This design was run with a modified .lib file in place of the original IHP SG13G2 PDK's. Gate delays, capacitances and power were changed (see the excerpt below), so these are not the results of the original IHP SG13G2. The PDK's .lef, .gds and wire RC files are unchanged.

File: config.mk
export PLATFORM = ihp-sg13g2
export DESIGN_NAME = multiplier_seq
export DESIGN_NICKNAME = d
export VERILOG_FILES = /design/src/rtl/multiplier_seq_pkg.sv /design/src/rtl/adder_nbit.sv /design/src/rtl/multiplier_seq.sv
export SDC_FILE = /design/constraint.sdc
export NUM_CORES = 1
export LEC_CHECK = 0
export BUFFER_PORTS_ARGS = -buffer_cell sg13g2_buf_1
export CAP_MARGIN = 20
export CORE_ASPECT_RATIO = 1.2
export CORE_MARGIN = 25
export CORE_UTILIZATION = 60
export DETAILED_ROUTE_END_ITERATION = 8
export GPL_TIMING_DRIVEN = 1
export LIB_FILES = /design/modified/sg13g2_stdcell_typ_1p20V_25C.lib
export PLACE_DENSITY_LB_ADDON = 0.2
export SYNTH_ARGS = -nofsm -noshare
export SYNTH_HDL_FRONTEND = slang
export SYNTH_SLANG_ARGS = --single-unit
File: constraint.sdc
create_clock -name clk -period 3.2 [get_ports clk]
set_clock_uncertainty 0.05 [all_clocks]
set_input_delay 0.64 -clock clk [delete_from_list [all_inputs] [get_ports clk]]
set_output_delay 0.64 -clock clk [all_outputs]
set_load 0.05 [all_outputs]
File: src/rtl/multiplier_seq_pkg.sv
// Shared encodings for the sequential arithmetic blocks (state codes used by
// multiplier_seq and its siblings).
package multiplier_seq_pkg;

  localparam logic [1:0] ST_IDLE = 2'd0;
  localparam logic [1:0] ST_CALC = 2'd1;
  localparam logic [1:0] ST_DONE = 2'd2;

endpackage

File: src/rtl/adder_nbit.sv
// Ripple-carry n-bit adder with carry-in tied low; IMPL_TYPE selects the
// full-adder cell carry formulation (0: generate/propagate, 1: majority).
module adder_nbit #(
  parameter int WIDTH     = 8,
  parameter int IMPL_TYPE = 0
) (
  input  logic [WIDTH-1:0] A,
  input  logic [WIDTH-1:0] B,
  output logic [WIDTH-1:0] Sum
);

  logic [WIDTH-1:0] w_carry;

  assign w_carry[0] = 1'b0;

  for (genvar i = 0; i < WIDTH; i++) begin : g_bit
    logic w_p;
    assign w_p    = A[i] ^ B[i];
    assign Sum[i] = w_p ^ w_carry[i];
    // The carry out of the top cell lands in the caller's extra Sum bit, so it
    // is never generated here.
    if (i < WIDTH - 1) begin : g_carry
      if (IMPL_TYPE == 0) begin : g_gp
        assign w_carry[i+1] = (A[i] & B[i]) | (w_p & w_carry[i]);
      end else begin : g_maj
        assign w_carry[i+1] = (A[i] & B[i]) | (A[i] & w_carry[i]) | (B[i] & w_carry[i]);
      end
    end
  end

endmodule

File: src/rtl/multiplier_seq.sv
// Unsigned shift-and-add multiplier: one partial-product add per clock,
// WIDTH add/shift cycles per operation, valid/ready on both sides.
module multiplier_seq
  import multiplier_seq_pkg::*;
#(
  parameter int WIDTH     = 32,
  parameter int IMPL_TYPE = 0
) (
  input  logic                 clk,
  input  logic                 rst,
  input  logic                 in_valid,
  output logic                 in_ready,
  input  logic [WIDTH-1:0]     A,
  input  logic [WIDTH-1:0]     B,
  output logic                 out_valid,
  input  logic                 out_ready,
  output logic [2*WIDTH-1:0]   Product
);

  localparam int CNT_W = $clog2(WIDTH);
  localparam logic [CNT_W-1:0] CNT_LAST = CNT_W'(WIDTH - 1);

  logic [1:0]       r_state;
  logic [WIDTH-1:0] r_mcand;
  logic [WIDTH-1:0] r_hi;
  logic [WIDTH-1:0] r_lo;
  logic [CNT_W-1:0] r_cnt;
  logic [WIDTH:0]   w_sum;

  // Widened by one bit so the accumulator carry is kept and shifted back in.
  adder_nbit #(
    .WIDTH     (WIDTH + 1),
    .IMPL_TYPE (IMPL_TYPE)
  ) u_acc_add (
    .A   ({1'b0, r_hi}),
    .B   ({1'b0, r_mcand}),
    .Sum (w_sum)
  );

  assign in_ready  = (r_state == ST_IDLE);
  assign out_valid = (r_state == ST_DONE);
  assign Product   = {r_hi, r_lo};

  always_ff @(posedge clk) begin
    if (rst) begin
      r_state <= ST_IDLE;
      r_hi    <= '0;
      r_lo    <= '0;
      r_cnt   <= '0;
    end else begin
      case (r_state)
        ST_IDLE: begin
          if (in_valid) begin
            r_lo    <= B;
            r_hi    <= '0;
            r_cnt   <= '0;
            r_state <= ST_CALC;
          end
        end
        ST_CALC: begin
          if (r_lo[0]) begin
            r_hi <= w_sum[WIDTH:1];
            r_lo <= {w_sum[0], r_lo[WIDTH-1:1]};
          end else begin
            r_hi <= {1'b0, r_hi[WIDTH-1:1]};
            r_lo <= {r_hi[0], r_lo[WIDTH-1:1]};
          end
          r_cnt <= r_cnt + CNT_W'(1);
          if (r_cnt == CNT_LAST) begin
            r_state <= ST_DONE;
          end
        end
        ST_DONE: begin
          if (out_ready) begin
            r_state <= ST_IDLE;
          end
        end
        default: r_state <= ST_IDLE;
      endcase
    end
  end

  // Multiplicand is pure data; it only needs to be valid once an operation starts.
  always_ff @(posedge clk) begin
    if (r_state == ST_IDLE && in_valid) begin
      r_mcand <= A;
    end
  end

endmodule

File: ihp-sg13g2_excerpts/config.mk
# Some lines of ihp-sg13g2/config.mk
# The design's config.mk overrides what is set with ?=.
export DONT_USE_CELLS += \
sg13g2_lgcp_1 \
sg13g2_sighold \
sg13g2_slgcp_1 \
sg13g2_dfrbp_2
export CORE_MARGIN ?= 17.5
export PLACE_DENSITY ?= 0.65
export MIN_ROUTING_LAYER    ?= Metal2
export MAX_ROUTING_LAYER    ?= Metal5
File: ihp-sg13g2_excerpts/tech.lef
# Some lines of ihp-sg13g2/lef/sg13g2_tech.lef
LAYER Metal2
  TYPE ROUTING ;
  DIRECTION VERTICAL ;
  PITCH 0.48 ;
  WIDTH 0.20 ;
END Metal2
LAYER Metal3
  TYPE ROUTING ;
  DIRECTION HORIZONTAL ;
  PITCH 0.42 ;
  WIDTH 0.20 ;
END Metal3
LAYER Metal4
  TYPE ROUTING ;
  DIRECTION VERTICAL ;
  PITCH 0.48 ;
  WIDTH 0.20 ;
END Metal4
LAYER Metal5
  TYPE ROUTING ;
  DIRECTION HORIZONTAL ;
  PITCH 0.42 ;
  WIDTH 0.20 ;
END Metal5
# Some lines of ihp-sg13g2/lef/sg13g2_stdcell.lef
SITE CoreSite
  CLASS CORE ;
  SIZE 0.48 BY 3.78 ;
END CoreSite
File: ihp-sg13g2_excerpts/setRC.tcl
# Some lines of ihp-sg13g2/setRC.tcl
# Resistance in kohm and capacitance in pF, per um of wire. Final timing uses extracted values instead.
set_layer_rc -layer Metal2 -resistance 2.53519E-03 -capacitance 1.69121E-04
set_layer_rc -layer Metal3 -resistance 1.54329E-03 -capacitance 1.82832E-04
set_layer_rc -layer Metal4 -resistance 6.31424E-04 -capacitance 1.66454E-04
set_layer_rc -layer Metal5 -resistance 6.84051E-04 -capacitance 8.57431E-05
set_wire_rc -signal -resistance 2.07259E-03 -capacitance 1.73072E-04
set_wire_rc -clock -resistance 2.48603E-03 -capacitance 1.44812E-04
File: ihp-sg13g2_excerpts/modified/cells.lib
/* Modified .lib (not the original IHP SG13G2 values) */
/* Excerpt of the modified library that the flow read. It holds, for a selection of cell families,
   the type with the most total area after synthesis of run 1. It also covers part of the worst
   setup path after synthesis of run 1. Delay tables are given for some arcs of that path, cut to
   the rows and columns near its slews and loads. Where several tables fit an arc's edges, the
   slowest sets its delay; tables that set no delay on this path are left out. Further tables are
   examples, with their first few index points only. Everything else is left out. */
/* /design/modified/sg13g2_stdcell_typ_1p20V_25C.lib (modified) */
library (sg13g2_stdcell_typ_1p20V_25C) {
  delay_model : table_lookup;
  capacitive_load_unit (1,pf);
  leakage_power_unit : "1pW";
  time_unit : "1ns";
  voltage_unit : "1V";
  nom_voltage : 1.2;
  power_lut_template (POWER_7x7ds1) {
    variable_1 : input_transition_time;
    variable_2 : total_output_net_capacitance;
  }
  lu_table_template (TIMING_DELAY_7x7ds1) {
    variable_1 : input_net_transition;
    variable_2 : total_output_net_capacitance;
  }
  power_lut_template (passive_POWER_7x1ds1) {
    variable_1 : input_transition_time;
  }
  cell (sg13g2_a21oi_1) {
    area : 9.072;
    cell_leakage_power : 109.898;
    pin (Y) {
      direction : "output";
      function : "!((A1*A2)+B1)";
      internal_power () {
        related_pin : "B1";
        rise_power (POWER_7x7ds1) {
          index_1 ("0.0186, 0.0966");
          index_2 ("0.001, 0.0234, 0.039");
          values ( \
            "0.00240321, 0.0028827, 0.00283847", \
            "0.00233951, 0.00261601, 0.00266748" \
          );
        }
      }
    }
    pin (A1) {
      direction : "input";
      capacitance : 0.00403865;
    }
    pin (A2) {
      direction : "input";
      capacitance : 0.00408632;
    }
    pin (B1) {
      direction : "input";
      capacitance : 0.00385691;
    }
  }
  cell (sg13g2_a22oi_1) {
    area : 10.8486;
    pin (Y) {
      direction : "output";
      function : "!((A1*A2)+(B1*B2))";
      timing () {
        related_pin : "A1";
        timing_sense : negative_unate;
        timing_type : combinational;
        when : "(A2 * B1)";
        cell_fall (TIMING_DELAY_7x7ds1) {
          index_1 ("0.174, 0.3294");
          index_2 ("0.001, 0.0234, 0.039");
          values ( \
            "0.100325, 0.227884, 0.298447", \
            "0.130171, 0.28997, 0.371915" \
          );
        }
      }
    }
    pin (A1) {
      direction : "input";
      capacitance : 0.00415884;
    }
    pin (A2) {
      direction : "input";
      capacitance : 0.00414822;
    }
    pin (B1) {
      direction : "input";
      capacitance : 0.00407075;
    }
    pin (B2) {
      direction : "input";
      capacitance : 0.00404062;
    }
  }
  cell (sg13g2_and2_1) {
    area : 9.072;
    cell_leakage_power : 145.867;
    pin (X) {
      direction : "output";
      function : "(A*B)";
    }
    pin (A) {
      direction : "input";
      capacitance : 0.00340703;
    }
    pin (B) {
      direction : "input";
      capacitance : 0.0033984;
    }
  }
  cell (sg13g2_and4_1) {
    area : 14.5152;
    pin (X) {
      direction : "output";
      function : "(A*B*C*D)";
      timing () {
        related_pin : "C";
        timing_sense : positive_unate;
        timing_type : combinational;
        cell_rise (TIMING_DELAY_7x7ds1) {
          index_1 ("0.0186, 0.0966");
          index_2 ("0.001, 0.0234");
          values ( \
            "0.0922604, 0.148847", \
            "0.11151, 0.168293" \
          );
        }
      }
    }
    pin (A) {
      direction : "input";
      capacitance : 0.00317549;
    }
    pin (B) {
      direction : "input";
      capacitance : 0.00334436;
    }
    pin (C) {
      direction : "input";
      capacitance : 0.00333819;
    }
    pin (D) {
      direction : "input";
      capacitance : 0.00334886;
    }
  }
  cell (sg13g2_buf_1) {
    area : 7.2576;
    cell_leakage_power : 155.547;
    pin (X) {
      direction : "output";
      function : "A";
    }
    pin (A) {
      direction : "input";
      capacitance : 0.0026708;
    }
  }
  cell (sg13g2_buf_4) {
    area : 14.5152;
    pin (X) {
      direction : "output";
      function : "A";
      timing () {
        related_pin : "A";
        timing_sense : positive_unate;
        timing_type : combinational;
        cell_rise (TIMING_DELAY_7x7ds1) {
          index_1 ("0.0186, 0.0966");
          index_2 ("0.001, 0.0936");
          values ( \
            "0.0630678, 0.13036", \
            "0.10018, 0.168525" \
          );
        }
      }
    }
    pin (A) {
      direction : "input";
      capacitance : 0.00436854;
    }
  }
  cell (sg13g2_dfrbpq_1) {
    area : 48.9888;
    cell_leakage_power : 464.57;
    pin (Q) {
      direction : "output";
      function : "IQ";
      timing () {
        related_pin : "CLK";
        timing_sense : non_unate;
        timing_type : rising_edge;
        cell_rise (TIMING_DELAY_7x7ds1) {
          index_1 ("0.0186, 0.0966");
          index_2 ("0.0648, 0.108");
          values ( \
            "0.269394, 0.365027", \
            "0.299717, 0.395414" \
          );
        }
      }
    }
    pin (CLK) {
      direction : "input";
      capacitance : 0.00371137;
      internal_power () {
        rise_power (passive_POWER_7x1ds1) {
          index_1 ("0.0186, 0.0966, 0.174");
          values ( \
            "0.0132562, 0.0127926, 0.0128243" \
          );
        }
      }
    }
    pin (D) {
      direction : "input";
      capacitance : 0.00190229;
    }
    pin (RESET_B) {
      direction : "input";
      capacitance : 0.00681612;
    }
    ff (IQ,IQN) {
      clear : "RESET_B'";
      clocked_on : "CLK";
      next_state : "D";
    }
  }
  cell (sg13g2_inv_1) {
    area : 5.4432;
    cell_leakage_power : 54.1828;
    pin (Y) {
      direction : "output";
      function : "!(A)";
      timing () {
        related_pin : "A";
        timing_sense : negative_unate;
        timing_type : combinational;
        cell_rise (TIMING_DELAY_7x7ds1) {
          index_1 ("0.0186, 0.0966, 0.174");
          index_2 ("0.001, 0.0234");
          values ( \
            "0.0135727, 0.056032", \
            "0.02629, 0.0840701", \
            "0.0326431, 0.10628" \
          );
        }
      }
    }
    pin (A) {
      direction : "input";
      capacitance : 0.0030395;
    }
  }
  cell (sg13g2_mux2_1) {
    area : 18.144;
    cell_leakage_power : 229.095;
    pin (X) {
      direction : "output";
      function : "(!S*A0)+(S*A1)";
      timing () {
        related_pin : "A0";
        timing_sense : positive_unate;
        timing_type : combinational;
        cell_rise (TIMING_DELAY_7x7ds1) {
          index_1 ("0.0186, 0.0966, 0.174");
          index_2 ("0.001, 0.0234");
          values ( \
            "0.0925374, 0.175255", \
            "0.134134, 0.217242", \
            "0.162441, 0.246594" \
          );
        }
      }
    }
    pin (A0) {
      direction : "input";
      capacitance : 0.00289177;
    }
    pin (A1) {
      direction : "input";
      capacitance : 0.00299999;
    }
    pin (S) {
      direction : "input";
      capacitance : 0.00525232;
    }
  }
  cell (sg13g2_nand2_1) {
    area : 7.2576;
    cell_leakage_power : 113.744;
    pin (Y) {
      direction : "output";
      function : "!(A*B)";
      internal_power () {
        related_pin : "B";
        rise_power (POWER_7x7ds1) {
          index_1 ("0.0186, 0.0966");
          index_2 ("0.001, 0.0234, 0.039");
          values ( \
            "0.00266623, 0.00286789, 0.00283415", \
            "0.00245771, 0.00268182, 0.00268893" \
          );
        }
      }
    }
    pin (A) {
      direction : "input";
      capacitance : 0.00349198;
    }
    pin (B) {
      direction : "input";
      capacitance : 0.00360353;
    }
  }
  cell (sg13g2_nand4_1) {
    area : 10.8864;
    pin (Y) {
      direction : "output";
      function : "!(A*B*C*D)";
      timing () {
        related_pin : "D";
        timing_sense : negative_unate;
        timing_type : combinational;
        cell_fall (TIMING_DELAY_7x7ds1) {
          index_1 ("0.0966, 0.174, 0.3294");
          index_2 ("0.001, 0.0234");
          values ( \
            "0.125113, 0.333483", \
            "0.145475, 0.360451", \
            "0.175363, 0.407117" \
          );
        }
      }
    }
    pin (A) {
      direction : "input";
      capacitance : 0.00347395;
    }
    pin (B) {
      direction : "input";
      capacitance : 0.00364251;
    }
    pin (C) {
      direction : "input";
      capacitance : 0.00366517;
    }
    pin (D) {
      direction : "input";
      capacitance : 0.0036292;
    }
  }
  cell (sg13g2_nor2_1) {
    area : 7.2576;
    cell_leakage_power : 89.5574;
    pin (Y) {
      direction : "output";
      function : "!(A+B)";
    }
    pin (A) {
      direction : "input";
      capacitance : 0.00395288;
    }
    pin (B) {
      direction : "input";
      capacitance : 0.00379478;
    }
  }
  cell (sg13g2_nor4_2) {
    area : 21.7728;
    pin (Y) {
      direction : "output";
      function : "!(A+B+C+D)";
      timing () {
        related_pin : "A";
        timing_sense : negative_unate;
        timing_type : combinational;
        cell_rise (TIMING_DELAY_7x7ds1) {
          index_1 ("0.0186, 0.0966, 0.174");
          index_2 ("0.001, 0.0468, 0.078");
          values ( \
            "0.0967475, 0.335919, 0.49633", \
            "0.118894, 0.358544, 0.519531", \
            "0.133383, 0.375539, 0.536708" \
          );
        }
      }
    }
    pin (A) {
      direction : "input";
      capacitance : 0.00748654;
    }
    pin (B) {
      direction : "input";
      capacitance : 0.00743231;
    }
    pin (C) {
      direction : "input";
      capacitance : 0.00737368;
    }
    pin (D) {
      direction : "input";
      capacitance : 0.00719416;
    }
  }
  cell (sg13g2_o21ai_1) {
    area : 9.072;
    cell_leakage_power : 176.03;
    pin (Y) {
      direction : "output";
      function : "!((A1+A2)*B1)";
      timing () {
        related_pin : "A2";
        timing_sense : negative_unate;
        timing_type : combinational;
        cell_rise (TIMING_DELAY_7x7ds1) {
          index_1 ("0.0186, 0.0966, 0.174");
          index_2 ("0.001, 0.0234");
          values ( \
            "0.0549748, 0.203382", \
            "0.0826236, 0.236872", \
            "0.102029, 0.269587" \
          );
        }
      }
    }
    pin (A1) {
      direction : "input";
      capacitance : 0.00407958;
    }
    pin (A2) {
      direction : "input";
      capacitance : 0.00404213;
    }
    pin (B1) {
      direction : "input";
      capacitance : 0.00388365;
    }
  }
  cell (sg13g2_or2_1) {
    area : 9.072;
    cell_leakage_power : 190.726;
    pin (X) {
      direction : "output";
      function : "(A+B)";
    }
    pin (A) {
      direction : "input";
      capacitance : 0.00313531;
    }
    pin (B) {
      direction : "input";
      capacitance : 0.00291734;
    }
  }
  cell (sg13g2_or4_1) {
    area : 14.5152;
    pin (X) {
      direction : "output";
      function : "(A+B+C+D)";
      timing () {
        related_pin : "C";
        timing_sense : positive_unate;
        timing_type : combinational;
        cell_rise (TIMING_DELAY_7x7ds1) {
          index_1 ("0.0966, 0.174");
          index_2 ("0.001, 0.0234");
          values ( \
            "0.123323, 0.204599", \
            "0.154744, 0.23755" \
          );
        }
      }
    }
    pin (A) {
      direction : "input";
      capacitance : 0.00328657;
    }
    pin (B) {
      direction : "input";
      capacitance : 0.00317138;
    }
    pin (C) {
      direction : "input";
      capacitance : 0.00312978;
    }
    pin (D) {
      direction : "input";
      capacitance : 0.00302551;
    }
  }
  cell (sg13g2_tiehi) {
    area : 7.2576;
    cell_leakage_power : 65.034;
    pin (L_HI) {
      direction : "output";
      function : "1";
    }
  }
  cell (sg13g2_xnor2_1) {
    area : 14.5152;
    cell_leakage_power : 179.186;
    pin (Y) {
      direction : "output";
      function : "!(A^B)";
      timing () {
        related_pin : "A";
        timing_sense : non_unate;
        timing_type : combinational;
        cell_rise (TIMING_DELAY_7x7ds1) {
          index_1 ("0.0186, 0.0966");
          index_2 ("0.001, 0.0234, 0.039");
          values ( \
            "0.0429729, 0.147268, 0.218314", \
            "0.0647309, 0.172681, 0.244014" \
          );
        }
      }
    }
    pin (A) {
      direction : "input";
      capacitance : 0.00567801;
    }
    pin (B) {
      direction : "input";
      capacitance : 0.00513919;
    }
  }
}
# results with the modified .lib
Word level (Yosys, flattened, before mapping)
Index checks and enable logic that the tools add are counted.
Widths: inputs -> output; s select.
{ "classes": {"bitwise_logic": 157, "reduce_logical": 5, "muxes": 12, "add_sub_neg": 1, "n_eq_ne": 6} }
{ "op_table": {"columns": ["operator", "n"], "rows": [
  ["$mux 32", 4],
  ["$pmux 32 s2", 2],
  ["$and 1x1->1", 63],
  ["$xor 1x1->1", 63],
  ["$or 1x1->1", 31],
  ["$pmux 5 s2", 1],
  ["$mux 2", 3],
  ["$pmux 2 s3", 1],
  ["$add 5x1->5 const B", 1],
  ["$eq 5x5->1 const B", 1],
  ["$mux 5", 1],
  ["$ne 2x2->1 const B", 2],
  ["$reduce_and 3->1", 1],
  ["$eq 2x1->1 const B", 1],
  ["$eq 2x2->1 const B", 1],
  ["$logic_not 2->1", 1],
  ["$ne 2x1->1 const B", 1],
  ["$reduce_and 2->1", 1],
  ["$reduce_bool 2->1", 1],
  ["$logic_and 1x1->1", 1]
]} }
{ "word_totals": {"in_bits": 68, "reg_bits": 103, "out_inout_bits": 66} }

Depth between registers and ports, before layout
Gate-level depths: netlist of run 1.
{ "depth": {"depth_word": 65, "ltp_mapped": 15, "ltp_nobuf": 13} }

Hierarchy
A second synthesis of run 1 with hierarchy kept.
{ "hier_totals": {"hier_cells": 791, "area_unflattened_um2": 12419.3} }
{ "by_module_without_submodules": {"columns": ["mod", "area_per_inst_um2", "instances", "seq_area_each_um2", "cells_per_inst"], "rows": [
  ["multiplier_seq", 9645.3, 1, 5045.8, 519],
  ["adder_nbit", 2774.0, 1, 0.0, 272]
]} }

Least setup slack after synthesis of run 1
Ideal clock, no wire load.
{ "synth_path": {"path_kind": "register to register", "from": "reg r_hi[1]", "to": "reg r_hi[31]", "synth_period_minus_slack_ns": 2.359, "setup_ns": 0.099, "path_buffers": 1, "slack_ns": 0.841, "path_stages_with_launch": 15, "arrival_time_ns": 2.210, "path_cell_list": "dfrbpq_1 > a22oi_1 > o21ai_1 > a221oi_1 > o21ai_1 > a21o_1 > and4_1 > a21oi_2 > nor4_1 > or4_1 > buf_4 > a221oi_1 > nor4_2 > nand4_1 > nand3_1"} }
{ "synth_between": {"elab_chain_len": 65, "word_cells_on_any_way": 66, "cone_classes": "mux: 2; bitwise: 64"} }
{ "synth_lines": {"columns": ["element", "line_no", "text"], "rows": [
  ["from (decl)", "multiplier_seq.sv:25", "logic [WIDTH-1:0] r_hi;"],
  ["from (signal assigned)", "multiplier_seq.sv:62", "r_hi <= w_sum[WIDTH:1];"],
  ["from (signal assigned)", "multiplier_seq.sv:65", "r_hi <= {1'b0, r_hi[WIDTH-1:1]};"],
  ["$xor 1x1->1", "adder_nbit.sv:18", "assign w_p = A[i] ^ B[i];"],
  ["$and 1x1->1", "adder_nbit.sv:24", "assign w_carry[i+1] = (A[i] & B[i]) | (w_p & w_carry[i]);"],
  ["$or 1x1->1 (*)", "adder_nbit.sv:24", null],
  ["$and 1x1->1 (*)", "adder_nbit.sv:24", null],
  ["$or 1x1->1 (*)", "adder_nbit.sv:24", null],
  ["$and 1x1->1 (*)", "adder_nbit.sv:24", null],
  ["$or 1x1->1 (*)", "adder_nbit.sv:24", null],
  ["$and 1x1->1 (*)", "adder_nbit.sv:24", null],
  ["[49 not listed]", null, null],
  ["$and 1x1->1 (*)", "adder_nbit.sv:24", null],
  ["$or 1x1->1 (*)", "adder_nbit.sv:24", null],
  ["$and 1x1->1 (*)", "adder_nbit.sv:24", null],
  ["$or 1x1->1 (*)", "adder_nbit.sv:24", null],
  ["$and 1x1->1 (*)", "adder_nbit.sv:24", null],
  ["$or 1x1->1 (*)", "adder_nbit.sv:24", null],
  ["$mux 32 (*)", "multiplier_seq.sv:61", "if (r_lo[0]) begin"],
  ["$pmux 32 s2 (*)", "multiplier_seq.sv:51", "case (r_state)"]
]} }
Every way passes the cells marked *; elsewhere a longest branch is shown, timed or not.
A chain may end at the register's enable or synchronous reset.

Worst setup path after layout of run 1
Same ends and word-level chain as after synthesis.

Cells and area after synthesis of run 1, for the excerpt's cell types
{ "synth_cell_usage": {"columns": ["lib_cell", "n", "total_area_um2"], "rows": [
  ["dfrbpq_1", 103, 5045.8],
  ["nand2_1", 111, 805.6],
  ["a21oi_1", 82, 743.9],
  ["nor2_1", 94, 682.2],
  ["mux2_1", 31, 562.5],
  ["xnor2_1", 33, 479.0],
  ["a22oi_1", 38, 412.2],
  ["o21ai_1", 32, 290.3],
  ["buf_1", 36, 261.3],
  ["or2_1", 13, 117.9],
  ["inv_1", 21, 114.3],
  ["buf_4", 6, 87.1],
  ["and2_1", 9, 81.6],
  ["nand4_1", 7, 76.2],
  ["or4_1", 5, 72.6],
  ["and4_1", 2, 29.0],
  ["nor4_2", 1, 21.8],
  ["tiehi", 1, 7.3],
  ["types not in the excerpt (17)", 104, 1304.6],
  ["all cells", 729, 11195.2]
]} }

Cell delays on the worst setup path before layout of run 1
Ideal clock, no wire load.
{ "synth_path_start": {"path_kind": "register to register", "launch_clk_at_ns": 0.0000} }
{ "synth_path_arcs": {"columns": ["lib_cell", "arc", "edges", "in_slew_ns", "load_pF", "cell_delay_ns"], "rows": [
  ["dfrbpq_1", "CLK -> Q", "rise -> rise", 0.0000, 0.0679, 0.2690],
  ["a22oi_1", "A1 -> Y", "rise -> fall", 0.2251, 0.0075, 0.1503],
  ["o21ai_1", "A2 -> Y", "fall -> rise", 0.1110, 0.0154, 0.1871],
  ["a221oi_1", "A1 -> Y", "rise -> fall", 0.1804, 0.0076, 0.1551],
  ["o21ai_1", "A2 -> Y", "fall -> rise", 0.1224, 0.0155, 0.1921],
  ["a21o_1", "A2 -> X", "rise -> rise", 0.1827, 0.0072, 0.1708],
  ["and4_1", "C -> X", "rise -> rise", 0.0489, 0.0078, 0.1168],
  ["a21oi_2", "B1 -> Y", "rise -> fall", 0.0392, 0.0118, 0.0411],
  ["nor4_1", "B -> Y", "fall -> rise", 0.0611, 0.0071, 0.1719],
  ["or4_1", "C -> X", "rise -> rise", 0.1595, 0.0046, 0.1619],
  ["buf_4", "A -> X", "rise -> rise", 0.0416, 0.0195, 0.0875],
  ["a221oi_1", "B1 -> Y", "rise -> fall", 0.0334, 0.0076, 0.0833],
  ["nor4_2", "A -> Y", "fall -> rise", 0.0952, 0.0156, 0.1951],
  ["nand4_1", "D -> Y", "rise -> fall", 0.1686, 0.0034, 0.1674],
  ["nand3_1", "A -> Y", "fall -> rise", 0.0978, 0.0019, 0.0607]
]} }
{ "synth_path_end": {"arrival_time_ns": 2.2103, "required_ns": 3.0510, "slack_ns": 0.8408} }

# results with the modified .lib
==> results of run 1 <==
## path summary, 6_finish.rpt
| kind | slack, ns | cells after the start | startpoint | to |
|---|---|---|---|---|
| setup / recovery | 0.59 | 13 | r_hi[1] | r_hi[31] |
| hold / removal | 0.21 | 2 | r_hi[27] | r_hi[27] |
| setup reg to reg | 0.59 | 13 | r_hi[1] | r_hi[31] |
| hold reg to reg | 0.21 | 2 | r_hi[27] | r_hi[27] |
## cell usage in the layout, fill, tap and decap left out, types with 31 or more instances in the layout
cell type    n
mux2_1      31
a21oi_1     82
tiehi      103
xnor2_1     33
o21ai_1     32
nand2_1    111
dfrbpq_1   103
nor2_1      94
a22oi_1     38
buf_1      183
## power groups by stage
stage / clock network (mW) / registers [mW] / logic [mW]
after floorplan: 0 / 2.35 / 0.345
after global placement: 0 / 2.31 / 0.461
after detailed placement: 0 / 2.32 / 0.470
after CTS: 1.89 / 2.30 / 0.474
after global routing: 1.94 / 2.31 / 0.516
final: 1.87 / 2.30 / 0.475
## layer usage
layer   global-route usage (%)  routed length (µm)  up-vias
Metal1                       -                   -     2985
Metal2                    23.4               12200     2531
Metal3                    13.2                9830      185
Metal4                   0.246                1010        0
Metal5                       0                   0        -
## area by class of cell
type	count	area [µm²]	share of cell area, %
Tie cell	103	748	5.49
Sequential cell	103	5050	37.0
Multi-Input combinational cell	554	5510	40.4
Timing Repair Buffer	183	1330	9.75
Clock buffer	26	880	6.46
Inverter	21	114	0.839
## flip-flops by register name, summed over array words and instances, names as in the netlist
name / cells
r_cnt: 5
r_hi: 32
r_lo: 32
r_mcand: 32
r_state: 2
## through the flow
step | power [mW] | hold slack (ns)
2_1_floorplan | 2.69 | 0.227
3_3_place_gp | 2.77 | 0.206
3_5_place_dp | 2.79 | 0.207
4_1_cts | 4.67 | 0.214
5_1_grt | 4.77 | 0.239
6_report | 4.65 | 0.213
## logic make-up (layout without fill, tap and decap cells)
kind of cell,Yosys count,after routing,synth area share (%)
AND/OR/NAND/NOR,300,300,22.2
multiplexers,32,32,5.20
XOR/XNOR,49,49,6.35
other,1,103,0.0648
AO/OA/AOI/OAI,173,173,15.4
buffers and inverters,71,230,5.69
flip-flops,103,103,45.1
## worst register-to-register path, delay by kind of cell, from the launching register on
kind	cells	stage delay, ns
compound gates	7	1.22
flops	1	0.19
simple gates	6	1.03
==> run metrics, run 1 <==
placed instance area=12700 µm²; Clock Latency Late Sink=0.28 ns; clock sink count=103; GR Util All Layers=a little under 9%; Total Wirelength=about 23 mm; Post-Layout Cell Count=between 900 and 1k; pre-CTS setup slack=between 0.6 and 0.7 ns; Ys Warns=1; DRC violations left=0; vias in the first global route=5661; Max-Cap Viols=0; ratio of cells with drive above 1 in the final layout=~3.1%; TritonRoute pass-1 iters=4; Achievable Freq=383 MHz; post-route cell area=~14000 µm²; setup ws final=approximately 0.59 ns; Critical Path AT=about 2.7 ns; hold-fix buffer count after cts=0; failing checks=fanout limit; post-synth top area cell=dfrbpq_1; Horiz. Die Dim=175 µm; Synth Cell Area=around 11000 µm²; dpl cells=964; Critical Path Max Stage Delay=0.29 ns; via count=5701; clock share of power=40.2%; most frequent cell after synthesis=nand2_1; core area=between 15000 and 20000 µm²; Die Footprint=34900 µm²; buffers added on ports=133; fillcell total=just over 800; CTS tree=done; row count=39; final setup violation count=0; pwr dens=341 nW/µm²; Yosys reg bits=103; Initial Util=61.3%; Critical Path RT=3.33 ns; root buffer cell=buf_8; Post-DP HPWL=18.4 mm; # nets final=roughly 1.1k; CP bufs+invs=0; Slowest cell on crit path=o21ai_1; Seq pwr share=between 40 and 50%; Lkg Pwr=between 400 and 500 nW; Synth top cells by count=nand2_1, dfrbpq_1, nor2_1, a21oi_1, a22oi_1; number of cells produced by synthesis=729; startpoint types=register; Distinct cells, synth=35; initial antenna violation count=0; clock slew at reported path FFs=0.03 ns; ANT nets after route=0; crit path kind=reg -> reg; critical path's top delay family=compound AO/OA/AOI/OAI gates; Slew headroom=86.8%; Max Buffers Root-to-Sink=2; Synth top area share=between 40% and 50%; ANT cells=0; final max-slew violation count=0; Fin. Hold Viols=0; Layout Utilization=74.6%; height of the die=200 µm; Power Internal=3.85 mW; Tmin final=2.61 ns; tap cells=0; CP endpoint kind=register; post-CTS sizing=0; register area share after synthesis=45.1%; CTS H-tree depth=4; Worst Max-Slew Pin Slew=0.332 ns; run status=finished with violations; CTS Buf Count=17; Synth Area per Inst=15.4 µm²; Critical Path Fanout Max=5; Setup TNS Final=0 ns; first-pass GRT wire length=36.3 mm; total gr overflow=0; Primary FF master, synth=dfrbpq_1; placer congestion estimate=~0.55; Synth area leaders=dfrbpq_1, nand2_1, a21oi_1, nor2_1, mux2_1; power share of the combinational group=10.2%; WL/cell=23.2 µm; hold crit path type=reg -> reg; Ports=approximately 130; Vias/cell=5.76; area growth from synthesis to layout=21.7%; unrepaired setup endpoints after global routing=false; Detailed Route Iter0 Violations=between 300 and 400; share of the clock period used by the worst path=81.6%; CP Cell Sequence=a22oi_1 -> o21ai_1 -> a221oi_1 -> o21ai_1 -> a21o_1 -> and4_1 -> a21oi_2 -> nor4_1 -> or4_1 -> a221oi_1 -> nor4_2 -> nand4_1 -> nand3_1; peak supply drop=5000 µV; pin count of the biggest net entering global routing=17; Psw=796 µW; # Post-CTS Setup Buffers=0; max-fanout violation count=1; sw frac=between 15 and 20%
No activity file was read; power rests on OpenSTA's default activity.
==> run 2, diff against run 1 <==
ABC_AREA = 1   (was not set)
CORE_UTILIZATION = 51   (was 60)
clock period = 2.26 ns   (was 3.2 ns; I/O delays follow)
# results with the modified .lib
==> run 2 against run 1 <==
Critical endpoint is now r_hi[30]. Core utilization fell by 4.3 points. The flow finishes with violations (fanout limit, setup timing). Via count decreased by 5.3%. Area after synthesis shrank 4.7%. Final cell count increased by 9.0%. Routed wire length shrank 1.9%.
==> run metrics, run 2 <==
Synth Cell Area=roughly 11000 µm²; Critical Path Fanout Max=3; WL Metal2=13.0 mm; Initial Util=a little over half; clock sink count=103; first-pass GRT wire length=35.4 mm; area growth from synthesis to layout=34.3%; Max Buffers Root-to-Sink=2; CTS Buf Count=17; root buffer cell=buf_8; startpoint types=register; FF-to-FF setup slack=-1.26 ns; Critical Path Max Stage Delay=0.16 ns; commonest cells after routing, fill and taps aside=buf_1, a21oi_1, tiehi, dfrbpq_1, nand2_1; crit path kind=reg -> reg; via count=approximately 5.4k; crit-path most repeated cell=nor2b_2; hold-fix buffer count after cts=0; Slowest cell on crit path=dfrbpq_2; worst-case reg-to-reg path depth=66; pin count of the biggest net entering global routing=17; final max-slew violation count=0; WHS Path Cells=2; Horiz. Die Dim=182 µm; failing checks=fanout limit, setup timing; worst reg2reg path startpoint=r_mcand[1]; TritonRoute pass-1 iters=4; tap cells=0; Lkg Pwr=approximately 510 nW; hold crit path type=reg -> reg; initial antenna violation count=0; Vias/cell=between 5 and 6; area of the multi-input gates=slightly above 5000 µm²; ANT cells=0; peak supply drop=about 9700 µV; WL/cell=20.9 µm; buffers added on ports=133; total gr overflow=0; DRC violations left=0; Total Wirelength=22.6 mm; ANT nets after route=0; Synth top area share=between 40% and 50%; run status=finished with violations; min-delay src=r_cnt[2]; commonest non-fill, non-tap cell in the layout=buf_1; Distinct cells, synth=24; placer congestion estimate=about 0.58; number of cells produced by synthesis=between 600 and 700; Critical Path AT=~3.7 ns; most frequent cell after synthesis=a21oi_1; row count=41; Synth Area per Inst=15.9 µm²; placed instance area=13000 µm²; Die Footprint=37900 µm²; core area=20400 µm²; crit path from=r_mcand[1]; Yosys reg bits=103; ratio of cells with drive above 1 in the final layout=under 10%; post-synth top area cell=dfrbpq_1; # nets final=1134; Detailed Route Iter0 Violations=248; CP endpoint kind=register; unrepaired setup endpoints after global routing=true; Clock Latency Late Sink=0.29 ns; Ports=134; CTS H-tree depth=4; fillcell total=1013; register area=5050 µm²; Worst Max-Slew Pin Slew=0.364 ns; share of the clock period used by the worst path=156%; Primary FF master, synth=dfrbpq_1; Tmin final=3.52 ns; max-fanout violation count=1; Synth area leaders=dfrbpq_1, a21oi_1, xor2_1, nor2b_2, o21ai_1; Fin. Hold Viols=0; Critical Path RT=about 2.4 ns; final setup violation count=16; height of the die=208 µm; pre-CTS setup slack=-1.35 ns; post-route cell area=14300 µm²; register area share after synthesis=around 47%; setup ws final=-1.26 ns; pwr dens=521 nW/µm²; GR Util All Layers=8.05%; WL Metal3=9.12 mm; Max-Cap Viols=0; Post-DP HPWL=17.8 mm; Metal4 Wirelength=403 µm; Synth top cells by count=a21oi_1, dfrbpq_1, nand2_1, o21ai_1, xor2_1; CTS tree=done; clock slew at reported path FFs=0.03 ns; vias in the first global route=5457; biggest regs=r_hi: 32 flops, r_lo: 32 flops, r_mcand: 32 flops; Ys Warns=1; Achievable Freq=approximately 280 MHz; Slew headroom=85.5%
## run 2: changes by cell type in the layout (fill, tap and decap cells not counted), moves of 34 or more
cell     before  now
buf_1       183  315
nor2_1       94   18
nor2b_2       0   58
nand2_1     111   64
a21oi_1      82  128
xor2_1       16   59
a22oi_1      38    1
nor2b_1       3   37
## run 2: power by group
group	total (mW)	switching [mW]	internal, mW
registers	3.41	0.130	3.28
logic	1.34	0.657	0.679
clock network	2.72	0.656	2.06
total	7.47	1.44	6.02
## run 2: final timing paths
check	to
max	r_hi[30]
min	r_cnt[2]
max reg2reg	r_hi[30]
min reg2reg	r_cnt[2]
## run 2: metal layers
metal / part of all wire (%) / GRT usage (%) / vias to the layer above
Metal1: - / - / 2983
Metal3: 40 / 11.4 / 87
Metal5: 0 / 0 / -
Metal4: 1.8 / 0 / 0
Metal2: 58 / 22.2 / 2330
## run 2: layout make-up
cell class              instances  share of cell area (%)
tie cells                     103                    5.22
clock buffers                  32                    6.44
multi-input cells             476                    35.2
flip-flops and latches        103                    35.3
repair buffers                313                    15.9
inverters                      52                    1.99
## run 2: per-stage QoR
stage / hold WS, ns / power (mW) / utilization (%) / instances / setup TNS, ns
global placement: 0.192 / 4.69 / 64.0 / 1001 / -10.12
floorplan: 0.183 / 4.36 / - / 774 / -9.88
detailed placement: 0.202 / 4.73 / 64.0 / 1001 / -12.34
CTS: 0.208 / 7.51 / 70.2 / 1081 / -12.08
finish: 0.208 / 7.47 / 70.3 / 1079 / -12.65
global route: 0.219 / 7.69 / 70.3 / 1079 / -16.46
## run 2: kinds of logic (layout without fill, tap and decap cells)
| group | after synthesis | in the layout | synth area share (%) |
|---|---|---|---|
| XOR/XNOR | 62 | 62 | 8.43 |
| other | 1 | 103 | 0.0680 |
| AO/OA/AOI/OAI | 199 | 199 | 17.0 |
| multiplexers | 30 | 30 | 5.10 |
| buffers and inverters | 92 | 397 | 5.70 |
| flip-flops | 103 | 103 | 47.3 |
| AND/OR/NAND/NOR | 185 | 185 | 16.4 |
## run 2: what timing repair did
action	CTS	global route
pin swaps	2	2
resized for setup	1	8
setup endpoints to repair	16	17
hold endpoints to repair	0	0
setup buffers	48	9
## run 2: worst max-delay path: cells and delay by family (launching register included)
kind | cells | cell delay [ns]
buffers and inverters | 1 | 0.03
AOI/OAI and AO/OA | 1 | 0.10
xor gates and xnor gates | 1 | 0.07
DFF | 1 | 0.16
and+or+nand+nor | 63 | 3.07
==> run 3, diff against run 2 <==
CTS_BUF_LIST = sg13g2_buf_8   (was not set)
# results with the modified .lib
==> run 3 against run 2 <==
The flow still finishes with violations (fanout limit, setup timing). Design area decreased by 4.0%. Total power is 17% lower. Flip-flop and latch count stayed put. Non-clock buffer count shrank 19. Clock-buffer cell count decreased by 15. Critical endpoint unchanged. Critical path type unchanged. Die area is the same. Sequential power about the same. Register-to-register slack gained 0.05 ns.
==> run metrics, run 3 (synthesized netlist as in run 2, its figures left out) <==
run status=finished with violations; failing checks=fanout limit, setup timing; post-route cell area=around 14000 µm²; placed instance area=around 13000 µm²; CTS H-tree depth=4; WP depth=66; DRC violations left=0; CTS Buf Count=17; Achievable Freq=289 MHz; clock sink count=103; via count=5253; Max-Cap Viols=0; setup ws final=-1.20 ns; sw frac=about a fifth; Detailed Route Iter0 Violations=251; clock slew at reported path FFs=0.03 ns; unrepaired setup endpoints after global routing=true; Hold EP=r_cnt[2]; Seq pwr share=54.8%; Lkg Pwr=528 nW; Post-DP HPWL=17.8 mm; Critical Path Fanout Max=3; Fin. Hold Viols=0; crit path kind=reg -> reg; peak supply drop=5520 µV; Slowest cell on crit path=dfrbpq_2; commonest non-fill, non-tap cell in the layout=buf_1; Clock Latency Late Sink=around 0.22 ns; hold-fix buffer count after cts=0; max-fanout violation count=1; height of the die=~210 µm; Vias/cell=a little under 5; Slew headroom=85.0%; vias in the first global route=5336; startpoint types=register; Metal4 Wirelength=roughly 400 µm; Setup TNS Final=-10.96 ns; Tmin final=3.46 ns; fillcell total=between 1k and 1.5k; final hold slack=0.208 ns; Critical Path AT=3.53 ns; pin count of the biggest net entering global routing=17; Horiz. Die Dim=around 180 µm; clock share of power=a little under a quarter; WL/cell=about 21 µm; Ports=134; row count=41; biggest regs=r_hi: 32 flops, r_lo: 32 flops, r_mcand: 32 flops; hold crit path type=reg -> reg; Die Footprint=37900 µm²; power share of the combinational group=a little over a fifth; Total Wirelength=21.9 mm; crit-path most repeated cell=nor2b_2; pwr dens=452 nW/µm²; Critical Path RT=2.33 ns; ANT nets after route=0; commonest cells after routing, fill and taps aside=buf_1, a21oi_1, tiehi, dfrbpq_1, inv_1; Psw=1.33 mW; CP bufs+invs=1; FF-to-FF setup slack=-1.20 ns; Critical Path Max Stage Delay=~0.16 ns; min-delay src=r_cnt[2]; ratio of cells with drive above 1 in the final layout=8.87%; ANT cells=0; tap cells=0; Initial Util=52.4%; CTS tree=done; GR Util All Layers=under 10%; core area=20400 µm²; TritonRoute pass-1 iters=4; Worst Max-Slew Pin Slew=0.377 ns; WL Metal2=12.5 mm; critical path's top delay family=simple AND/OR/NAND/NOR gates; worst-case reg-to-reg path depth=66; root buffer cell=buf_8; WL Metal3=8.94 mm; worst reg2reg path startpoint=r_mcand[1]; placer congestion estimate=0.575; area growth from synthesis to layout=29.0%; final max-slew violation count=0; final setup violation count=16; share of the clock period used by the worst path=153%; total gr overflow=0; WHS Path Cells=2; dpl cells=1001; Power Internal=4.89 mW; CP endpoint kind=register; buffers added on ports=133; # nets final=1115; initial antenna violation count=0; first-pass GRT wire length=between 30 and 40 mm; Crit Reg-Reg Endpoint=r_hi[30]; Max Buffers Root-to-Sink=2; Post-Layout Cell Count=between 1k and 1.5k
run 3: changes by cell type in the layout (fill, tap and decap cells not counted):
cell and change:
a21oi_1 -3, buf_8 +16, buf_16 -16, buf_2 -3, a21oi_2 +3, buf_4 -9
buf_1 -22, inv_1 +15
run 3: worst max-delay path by stage:
stage,start,to,slack (ns)
after floorplan,r_hi[1],r_hi[30],-1.22
after global placement,r_mcand[1],r_hi[30],-1.19
after detailed placement,r_mcand[1],r_hi[30],-1.35
after CTS,r_hi[1],r_hi[30],-1.19
after global routing,r_mcand[1],r_hi[30],-1.46
final,r_mcand[1],r_hi[30],-1.20
run 3: area by class of cell:
| class | count | area (µm²) | share of cell area (%) |
|---|---|---|---|
| multi-input combinational | 476 | 5060 | 36.8 |
| sequential | 103 | 5050 | 36.7 |
| timing repair buffer | 294 | 2140 | 15.5 |
| tie | 103 | 748 | 5.43 |
| clock buffer | 17 | 401 | 2.91 |
| inverter | 52 | 285 | 2.07 |
| clock inverter | 15 | 81.6 | 0.593 |
run 3: worst reg2reg max path: cells and delay by family, from the launching register on:
kind	cells	stage delay, ns
compound gates	1	0.10
simple gates	63	3.05
xor+xnor	1	0.07
flops	1	0.16
buf+inv	1	0.02
run 3: power by group through the flow:
| stage | logic [mW] | registers (mW) | clock network (mW) |
|---|---|---|---|
| global route | 1.41 | 3.43 | 1.58 |
| floorplan | 0.798 | 3.56 | 0 |
| detailed placement | 1.29 | 3.44 | 0 |
| finish | 1.32 | 3.41 | 1.49 |
| CTS | 1.31 | 3.41 | 1.52 |
| global placement | 1.26 | 3.43 | 0 |
run 3: per-stage QoR:
step,total power [mW],setup WS (ns),util (%)
final,6.22,-1.20,67.5
after global routing,6.43,-1.46,67.5
after CTS,6.25,-1.19,67.2
after detailed placement,4.73,-1.35,64.0
after global placement,4.69,-1.19,64.0
after floorplan,4.36,-1.22,-
run 3: what timing repair did:
action / 4_1_cts / 5_1_grt
pin swaps: 2 / 2
setup endpoints to repair: 16 / 17
gates resized for setup: 1 / 8
setup buffers: 25 / 8
run 3: layer usage:
layer   track usage [%]  up-vias  part of all wire, %
Metal1                -     2942                    -
Metal4           0.0721        0                  1.8
Metal3             11.1       84                   41
Metal5                0        -                    0
Metal2             21.0     2227                   57
